--- src/rtl/instruction_fetch_unit.sv ---
// Instruction fetch stage: owns the PC, fetches words over req/ack and
// feeds IF/ID through a one-entry output slot backed by a skid buffer.
module instruction_fetch_unit #(
  parameter logic [31:0] RESET_PC  = 32'h00400000,
  parameter logic [31:0] NOP_INSTR = 32'h00000000
) (
  input  logic        clk,
  input  logic        reset,
  output logic        imem_req,
  output logic [31:0] imem_addr,
  input  logic        imem_ack,
  input  logic [31:0] imem_rdata,
  input  logic        stall_in,
  input  logic        redirect_valid,
  input  logic [31:0] redirect_target,
  output logic [31:0] instruction_out,
  output logic [31:0] pc_plus_4_out,
  output logic        fetch_valid
);

  typedef enum logic [1:0] {
    IDLE,
    REQ,
    HOLD,
    DROP
  } state_t;

  state_t      state;
  logic [31:0] req_addr;
  logic [31:0] pending_target;
  logic [31:0] skid_instr;
  logic [31:0] skid_pc4;
  logic        skid_valid;

  logic        slot_free;
  logic [31:0] tgt;
  logic [31:0] addr_inc;

  assign slot_free = !fetch_valid || !stall_in;
  assign tgt       = redirect_target & ~32'h3;
  assign addr_inc  = req_addr + 32'd4;
  assign imem_addr = req_addr;

  always_ff @(posedge clk or negedge reset) begin
    if (!reset) begin
      state           <= IDLE;
      req_addr        <= RESET_PC;
      pending_target  <= '0;
      imem_req        <= 1'b0;
      fetch_valid     <= 1'b0;
      instruction_out <= NOP_INSTR;
      pc_plus_4_out   <= '0;
      skid_instr      <= '0;
      skid_pc4        <= '0;
      skid_valid      <= 1'b0;
    end else if (redirect_valid) begin
      // squash everything younger than the branch
      fetch_valid     <= 1'b0;
      instruction_out <= NOP_INSTR;
      skid_valid      <= 1'b0;
      imem_req        <= 1'b1;
      unique case (state)
        REQ: begin
          if (imem_ack) begin
            req_addr <= tgt;
          end else begin
            pending_target <= tgt;
            state          <= DROP;
          end
        end
        DROP: begin
          pending_target <= tgt;
          if (imem_ack) begin
            req_addr <= tgt;
            state    <= REQ;
          end
        end
        default: begin
          req_addr <= tgt;
          state    <= REQ;
        end
      endcase
    end else begin
      if (slot_free) fetch_valid <= 1'b0;
      unique case (state)
        IDLE: begin
          state    <= REQ;
          imem_req <= 1'b1;
        end
        REQ: begin
          if (imem_ack) begin
            req_addr <= addr_inc;
            if (slot_free) begin
              fetch_valid     <= 1'b1;
              instruction_out <= imem_rdata;
              pc_plus_4_out   <= addr_inc;
            end else begin
              skid_instr <= imem_rdata;
              skid_pc4   <= addr_inc;
              skid_valid <= 1'b1;
              state      <= HOLD;
              imem_req   <= 1'b0;
            end
          end
        end
        HOLD: begin
          if (slot_free) begin
            fetch_valid     <= skid_valid;
            instruction_out <= skid_instr;
            pc_plus_4_out   <= skid_pc4;
            skid_valid      <= 1'b0;
            state           <= REQ;
            imem_req        <= 1'b1;
          end
        end
        DROP: begin
          // stale word from before the redirect is thrown away
          if (imem_ack) begin
            req_addr <= pending_target;
            state    <= REQ;
          end
        end
      endcase
    end
  end

endmodule

--- config.mk ---
export PLATFORM = ihp-sg13g2
export DESIGN_NAME = instruction_fetch_unit
export DESIGN_NICKNAME = d
export VERILOG_FILES = /design/src/rtl/instruction_fetch_unit.sv
export SDC_FILE = /design/constraint.sdc
export NUM_CORES = 1
export LEC_CHECK = 0
export BUFFER_PORTS_ARGS = -buffer_cell sg13g2_buf_2
export CAP_MARGIN = 5
export CORE_MARGIN = 24
export CORE_UTILIZATION = 45
export CTS_CLUSTER_SIZE = 7
export DETAILED_ROUTE_END_ITERATION = 10
export MAX_ROUTING_LAYER = Metal4
export PLACE_DENSITY = 0.7
export SLEW_MARGIN = 30
export SYNTH_ARGS = -nofsm -noshare
export SYNTH_HDL_FRONTEND = slang
export SYNTH_SLANG_ARGS = --single-unit
--- constraint.sdc ---
create_clock -name clk -period 2.6 [get_ports clk]
set_clock_uncertainty 0.05 [all_clocks]
set_input_delay 0.13 -clock clk [delete_from_list [all_inputs] [get_ports clk]]
set_output_delay 0.13 -clock clk [all_outputs]
set_load 0.02 [all_outputs]
==> qor.yml, run 1 <==
grt_first_pass_wirelength_um: 59600
vias: 8151
num_rows: 51
drt-total-wl_um: 38690
io_buffers: 160
grt_setup_unrepaired: "false"
place.gp.congestion: 0.6373
synthDistinctLibCells: 31
htree_num_levels: 5
taps: 0
max-slew-margin-rel_pct: 79.96
grt_max_degree: 17
maxSlewViolCount: 0
dpl.hpwl_um: 29810
maxCapViolations: 0
drive_above_1_share_pct: 16.83
yosys_warnings: 1
p_per_area_nw_per_um2: 413.8
p_leak_nw: 1176
fin_crit_ns: 1.952
synth_area_per_cell_um2: 17.69
yosysTopAreaCell: "dfrbpq_1"
route.detailed.drc: 0
utilization_pct: 57.22
diodes: 0
fanout_violations: 1
core_um2: 37940
wl_per_cell_um: 29.88
insertion_delay_ns: 0.37
synth.most_common_cell: "dfrbpq_1"
grt_util_all_layers_pct: 11.58
dieArea_um2: 60150
drtPass1Iterations: 4
die_y_um: 245.3
synth_common_cells: "189 x dfrbpq_1, 127 x nor2_1, 103 x mux2_1, 96 x buf_1, 82 x a21oi_1"
cts_resized: 0
tightest_slew_ns: 0.5026
antenna_found_initial: 0
ys_ff_latch: 189
worstPathMaxFanout: 8
fin_crit_sh_pct: 75.06
vias_per_cell: 6.294
clockBufferDepth: 3
required_ns: 2.80
post-cts-setup-buffers: 0
cts-root-buf: "buf_8"
finalSetupViolCount: 0
hold_viol: 0
layout.nets: 1363
path_class: "reg -> reg"
cts_tree: "done"
syn_inst: 990
initial_core_util_pct: 46.15
status: "finished with violations"
drt_iter0_markers: 444
arrival_ns: 2.15
vdd_drop_max_mv: 6.862
grt_pass1_vias: 8565
cts_hold_buf: 64
ioPinCount: 167
synth-seq-area-share_pct: 52.88
ant_nets: 0
failed_checks: "max-fanout violations"
cts_made_buffers: 49
synthFlopType: "dfrbpq_1"
synth_top_area_share_pct: 52.88
critPathCaptureType: "flip-flop"
max_freq_ghz: 0.5124
clock_sinks: 189
min_path_type: "in -> reg"
cts.clk_slew.worst_paths_ns: 0.03
syn_area_um2: 17510
setup-tns-final_ns: 0
dieWidth_um: 245.3
areaGrowthSynthToFinish_pct: 23.98
grt_overflow: 0
synthTopCellsByArea: "dfrbpq_1 53%, mux2_1 11%, nor2_1 5.3%, a21oi_1 4.2%, buf_1 4.0%"
start_kind: "flip-flop"
[through the flow]
step / instances / setup WS, ns / hold WS, ns / area (um^2) / total power [mW]
after floorplan: 993 / 1.109 / 0.1770 / 17530 / 5.678
after global placement: 1179 / 0.7339 / 0.2250 / 19140 / 6.189
after detailed placement: 1179 / 0.6758 / 0.2299 / 19140 / 6.224
after CTS: 1295 / 0.6521 / 0.01549 / 21710 / 9.025
after global routing: 1295 / 0.4937 / 0.03104 / 21710 / 9.320
final: 1295 / 0.6483 / 0.03218 / 21710 / 8.983
[registers in the layout (all words and copies together) (netlist names), 2 cells and up]
name             flops
instruction_out     32
skid_instr          32
imem_addr           30
pc_plus_4_out       30
pending_target      30
skid_pc4            30
state                2
[layout by cell type, fill, tap and decap left out, types with 8 or more instances in the layout]
| cell type | netlist | layout |
|---|---|---|
| a21o_1 | 17 | 17 |
| a21oi_1 | 82 | 82 |
| a221oi_1 | 11 | 11 |
| a22oi_1 | 15 | 15 |
| and2_1 | 11 | 11 |
| and3_1 | 18 | 18 |
| buf_1 | 96 | 127 |
| buf_16 | 0 | 16 |
| buf_2 | 9 | 166 |
| buf_8 | 1 | 33 |
| dfrbpq_1 | 189 | 189 |
| dlygate4sd3_1 | 0 | 64 |
| inv_1 | 10 | 13 |
| mux2_1 | 103 | 103 |
| nand2_1 | 50 | 50 |
| nand3_1 | 22 | 22 |
| nand4_1 | 29 | 29 |
| nor2_1 | 127 | 127 |
| nor2b_1 | 22 | 22 |
| nor3_1 | 42 | 42 |
| nor4_1 | 10 | 10 |
| o21ai_1 | 68 | 68 |
| or4_1 | 8 | 8 |
| xnor2_1 | 20 | 20 |
| xor2_1 | 9 | 9 |
[path summary, 6_finish.rpt]
kind | end | startpoint | slack (ns) | depth (start not counted)
max in group asynchronous | pending_target[19] | reset | 1.38 | 5
min reg2reg | pc_plus_4_out[5] | pc_plus_4_out[5] | 0.23 | 2
max | pc_plus_4_out[24] | imem_addr[3] | 0.65 | 6
max reg2reg | pc_plus_4_out[24] | imem_addr[3] | 0.65 | 6
min | fetch_valid | imem_ack | 0.03 | 3
min in group asynchronous | skid_pc4[24] | reset | 0.34 | 2
[power by group]
group	total, mW	switching (mW)	internal (mW)
clock network	2.74	0.909	1.83
registers	4.96	0.248	4.71
logic	1.29	0.711	0.576
[cell families (layout without fill, tap and decap cells)]
family	after synthesis	count (layout)	share of synthesized area (%)
and+or+nand+nor	358	358	18.18
AOI/OAI and AO/OA	193	193	10.85
DFF	189	189	52.88
buffers and inverters	117	419	4.974
muxes	103	103	10.67
xor gates and xnor gates	29	29	2.404
other	1	4	0.04145
[worst max-delay path, stage by stage, from the launching register on]
cell	delay, ns
dfrbpq_1	0.27
nand4_1	0.35
nor4_2	0.51
buf_1	0.21
nand3_1	0.16
or4_1	0.23
nand4_1	0.05
[cell type report]
class	instances	area (um^2)
tie	4	29.03
clock buffer	49	1504
inverter	10	54.43
multi-input combinational	683	7372
fill	1945	16230
timing repair buffer	357	3473
sequential	189	9259
clock inverter	3	16.33
[routing by layer]
metal	vias up	track usage (%)	part of all wire (%)	wire length, um
Metal5	-	-	0	0
Metal1	4209	-	-	-
Metal2	3803	20.00	51	19660
Metal3	139	14.07	47	18160
Metal4	0	0	2.2	863
Power figures use the tool's default switching activity.
==> inputs of run 2 (changes only) <==
- PLACE_DENSITY: 0.7 -> 0.73
- clock period: 2.6 -> 1.62 ns (I/O delays scaled with it)
==> qor.yml, run 2 (synthesis gave the netlist of run 1 again) <==
clock_sinks: 189  # unchanged
metal2_length_um: 21120  # +7.4%
dieArea_um2: 60150  # unchanged
vias: 8421  # +3.3%
rr_worst_depth: 6  # unchanged
io_buffers: 160  # unchanged
grt_first_pass_wirelength_um: 61590  # +3.3%
dr_wl_metal3_um: 17770  # -2.2%
grt_max_degree: 17  # unchanged
drt_iter0_markers: 516  # +16%
required_ns: 1.81  # -0.99 ns
dpl.hpwl_um: 30670  # +2.9%
worst-path-buf-inv: 1  # unchanged
failed_checks: "max-fanout violations"
crit_chain: "nand2_1 > or4_1 > nor4_1 > buf_1 > xnor2_1 > a21oi_1"
final-seq-area_um2: 9259  # unchanged
insertion_delay_ns: 0.37  # about the same
tightest_slew_ns: 0.2914  # -0.2111 ns
largest_registers: "instruction_out: 32 flops, skid_instr: 32 flops"
dpl_cell_area_um2: 19700  # +2.9%
drt-total-wl_um: 39830  # +2.9%
path_class: "reg -> reg"
status: "finished with violations"
areaGrowthSynthToFinish_pct: 27.52
cts_tree: "done"
start_kind: "flip-flop"
arrival_ns: 1.74  # -0.41 ns
grt_overflow: 0  # unchanged
min_delay_path_depth: 3  # unchanged
slowest_stage: "or4_1"
grt_util_all_layers_pct: 12.02  # +0.44 points
max_freq_ghz: 0.6447  # +26%
dpl_worst_slack_ns: 0.08072  # -0.5951 ns
vias_per_cell: 6.247  # -0.75%
final_cells: 1348  # +4.1%
cts_made_buffers: 49  # unchanged
whs_ns: 0.2218  # +0.1897 ns
worstPathMaxFanout: 6  # -2
num_rows: 51  # unchanged
maxSlewViolCount: 0  # unchanged
cts-root-buf: "buf_8"
hold_viol: 0  # unchanged
wl_per_cell_um: 29.54  # -1.1%
fill_cells: 1917  # -1.4%
dieWidth_um: 245.3  # unchanged
design_area_um2: 22330  # +2.9%
worst-path-stages: 6  # unchanged
cts.clk_slew.worst_paths_ns: 0.03  # about the same
initial_core_util_pct: 46.15  # unchanged
place.gp.congestion: 0.6289  # -1.3%
utilization_pct: 58.85  # +1.6 points
die_y_um: 245.3  # unchanged
fanout_violations: 1  # unchanged
maxCapViolations: 0  # unchanged
setup-tns-final_ns: 0  # unchanged
critPathCaptureType: "flip-flop"
vdd_drop_max_mv: 11.85  # +73%
cp_top_family: "simple AND/OR/NAND/NOR gates"
ant_nets: 0  # unchanged
finalSetupViolCount: 0  # unchanged
finalPower_mw: 14.48  # +61%
taps: 0  # unchanged
p_leak_nw: 1150  # -2.2%
route.detailed.drc: 0  # unchanged
grt_setup_unrepaired: "false"
layout_common_cells: "189 x dfrbpq_1, 174 x buf_2, 154 x buf_1, 127 x nor2_1, 103 x mux2_1"
drive_above_1_share_pct: 18.10  # +1.3 points
fin_crit_sh_pct: 95.75  # +21 points
final_common_cell: "dfrbpq_1"
crit_path_max_incr_delay_ns: 0.32  # -0.19 ns
fin_crit_ns: 1.551  # -0.4004 ns
diodes: 0  # unchanged
layout.nets: 1416  # +3.9%
htree_num_levels: 5  # unchanged
min_path_type: "in -> reg"
ioPinCount: 167  # unchanged
multi_input_area_um2: 7386  # +0.20%
clockBufferDepth: 3  # unchanged
fin_ws_ns: 0.06879  # -0.5796 ns
placed_cells_incl_taps: 1229  # +4.2%
antenna_found_initial: 0  # unchanged
p_per_area_nw_per_um2: 648.5  # +57%
grt_pass1_vias: 8788  # +2.6%
max-slew-margin-rel_pct: 88.38  # +8.4 points
core_um2: 37940  # unchanged
drtPass1Iterations: 4  # unchanged
dr_wl_metal4_um: 942  # +9.2%
[run 2: cell types whose count changed in the layout (fill, tap and decap cells not counted)]
cell / previous run / this run
nor4_1: 10 / 9
buf_2: 166 / 174
nand2_2: 0 / 1
nand2_1: 50 / 49
buf_8: 33 / 41
dlygate4sd3_1: 64 / 66
buf_4: 0 / 8
buf_1: 127 / 154
nor4_2: 3 / 4
[run 2: cell type report]
type	instances	share of cell area, %
sequential	189	41.47
timing repair buffer	410	18.27
clock inverter	3	0.07314
tie	4	0.1300
multi-input combinational	683	33.08
inverter	10	0.2438
clock buffer	49	6.737
[run 2: worst register-to-register path, stage delays in order, from the launching register on]
cell	delay, ns
dfrbpq_1	0.24
nand2_1	0.17
or4_1	0.32
nor4_1	0.18
buf_1	0.16
xnor2_1	0.19
a21oi_1	0.12
[run 2: repair_timing]
item                                   CTS  global route
setup buffers                            0             1
gates resized for setup                  0             4
hold buffers                            66             0
endpoints found under the hold margin  125             0
setup endpoints to repair                0             9
[run 2: final timing paths]
check,end,slack (ns),startpoint
worst max-delay path,skid_pc4[30],0.07,imem_addr[6]
worst min-delay path,pending_target[16],0.22,redirect_target[16]
worst max register to register,skid_pc4[30],0.07,imem_addr[6]
worst min register to register,pc_plus_4_out[6],0.24,pc_plus_4_out[6]
max in group asynchronous,pc_plus_4_out[24],0.67,reset
min in group asynchronous,skid_instr[2],0.30,reset
[run 2: report_power, final]
part / total, mW / internal (mW) / switching (mW)
sequential: 7.92 / 7.56 / 0.366
clock: 4.39 / 2.94 / 1.45
combinational: 2.17 / 0.982 / 1.19
[run 2: layer usage]
metal	GRT usage (%)	share of wire [%]	up-vias
Metal5	-	0	-
Metal4	0.01416	2.4	0
Metal3	14.04	45	192
Metal2	21.46	53	3911
Metal1	-	-	4318
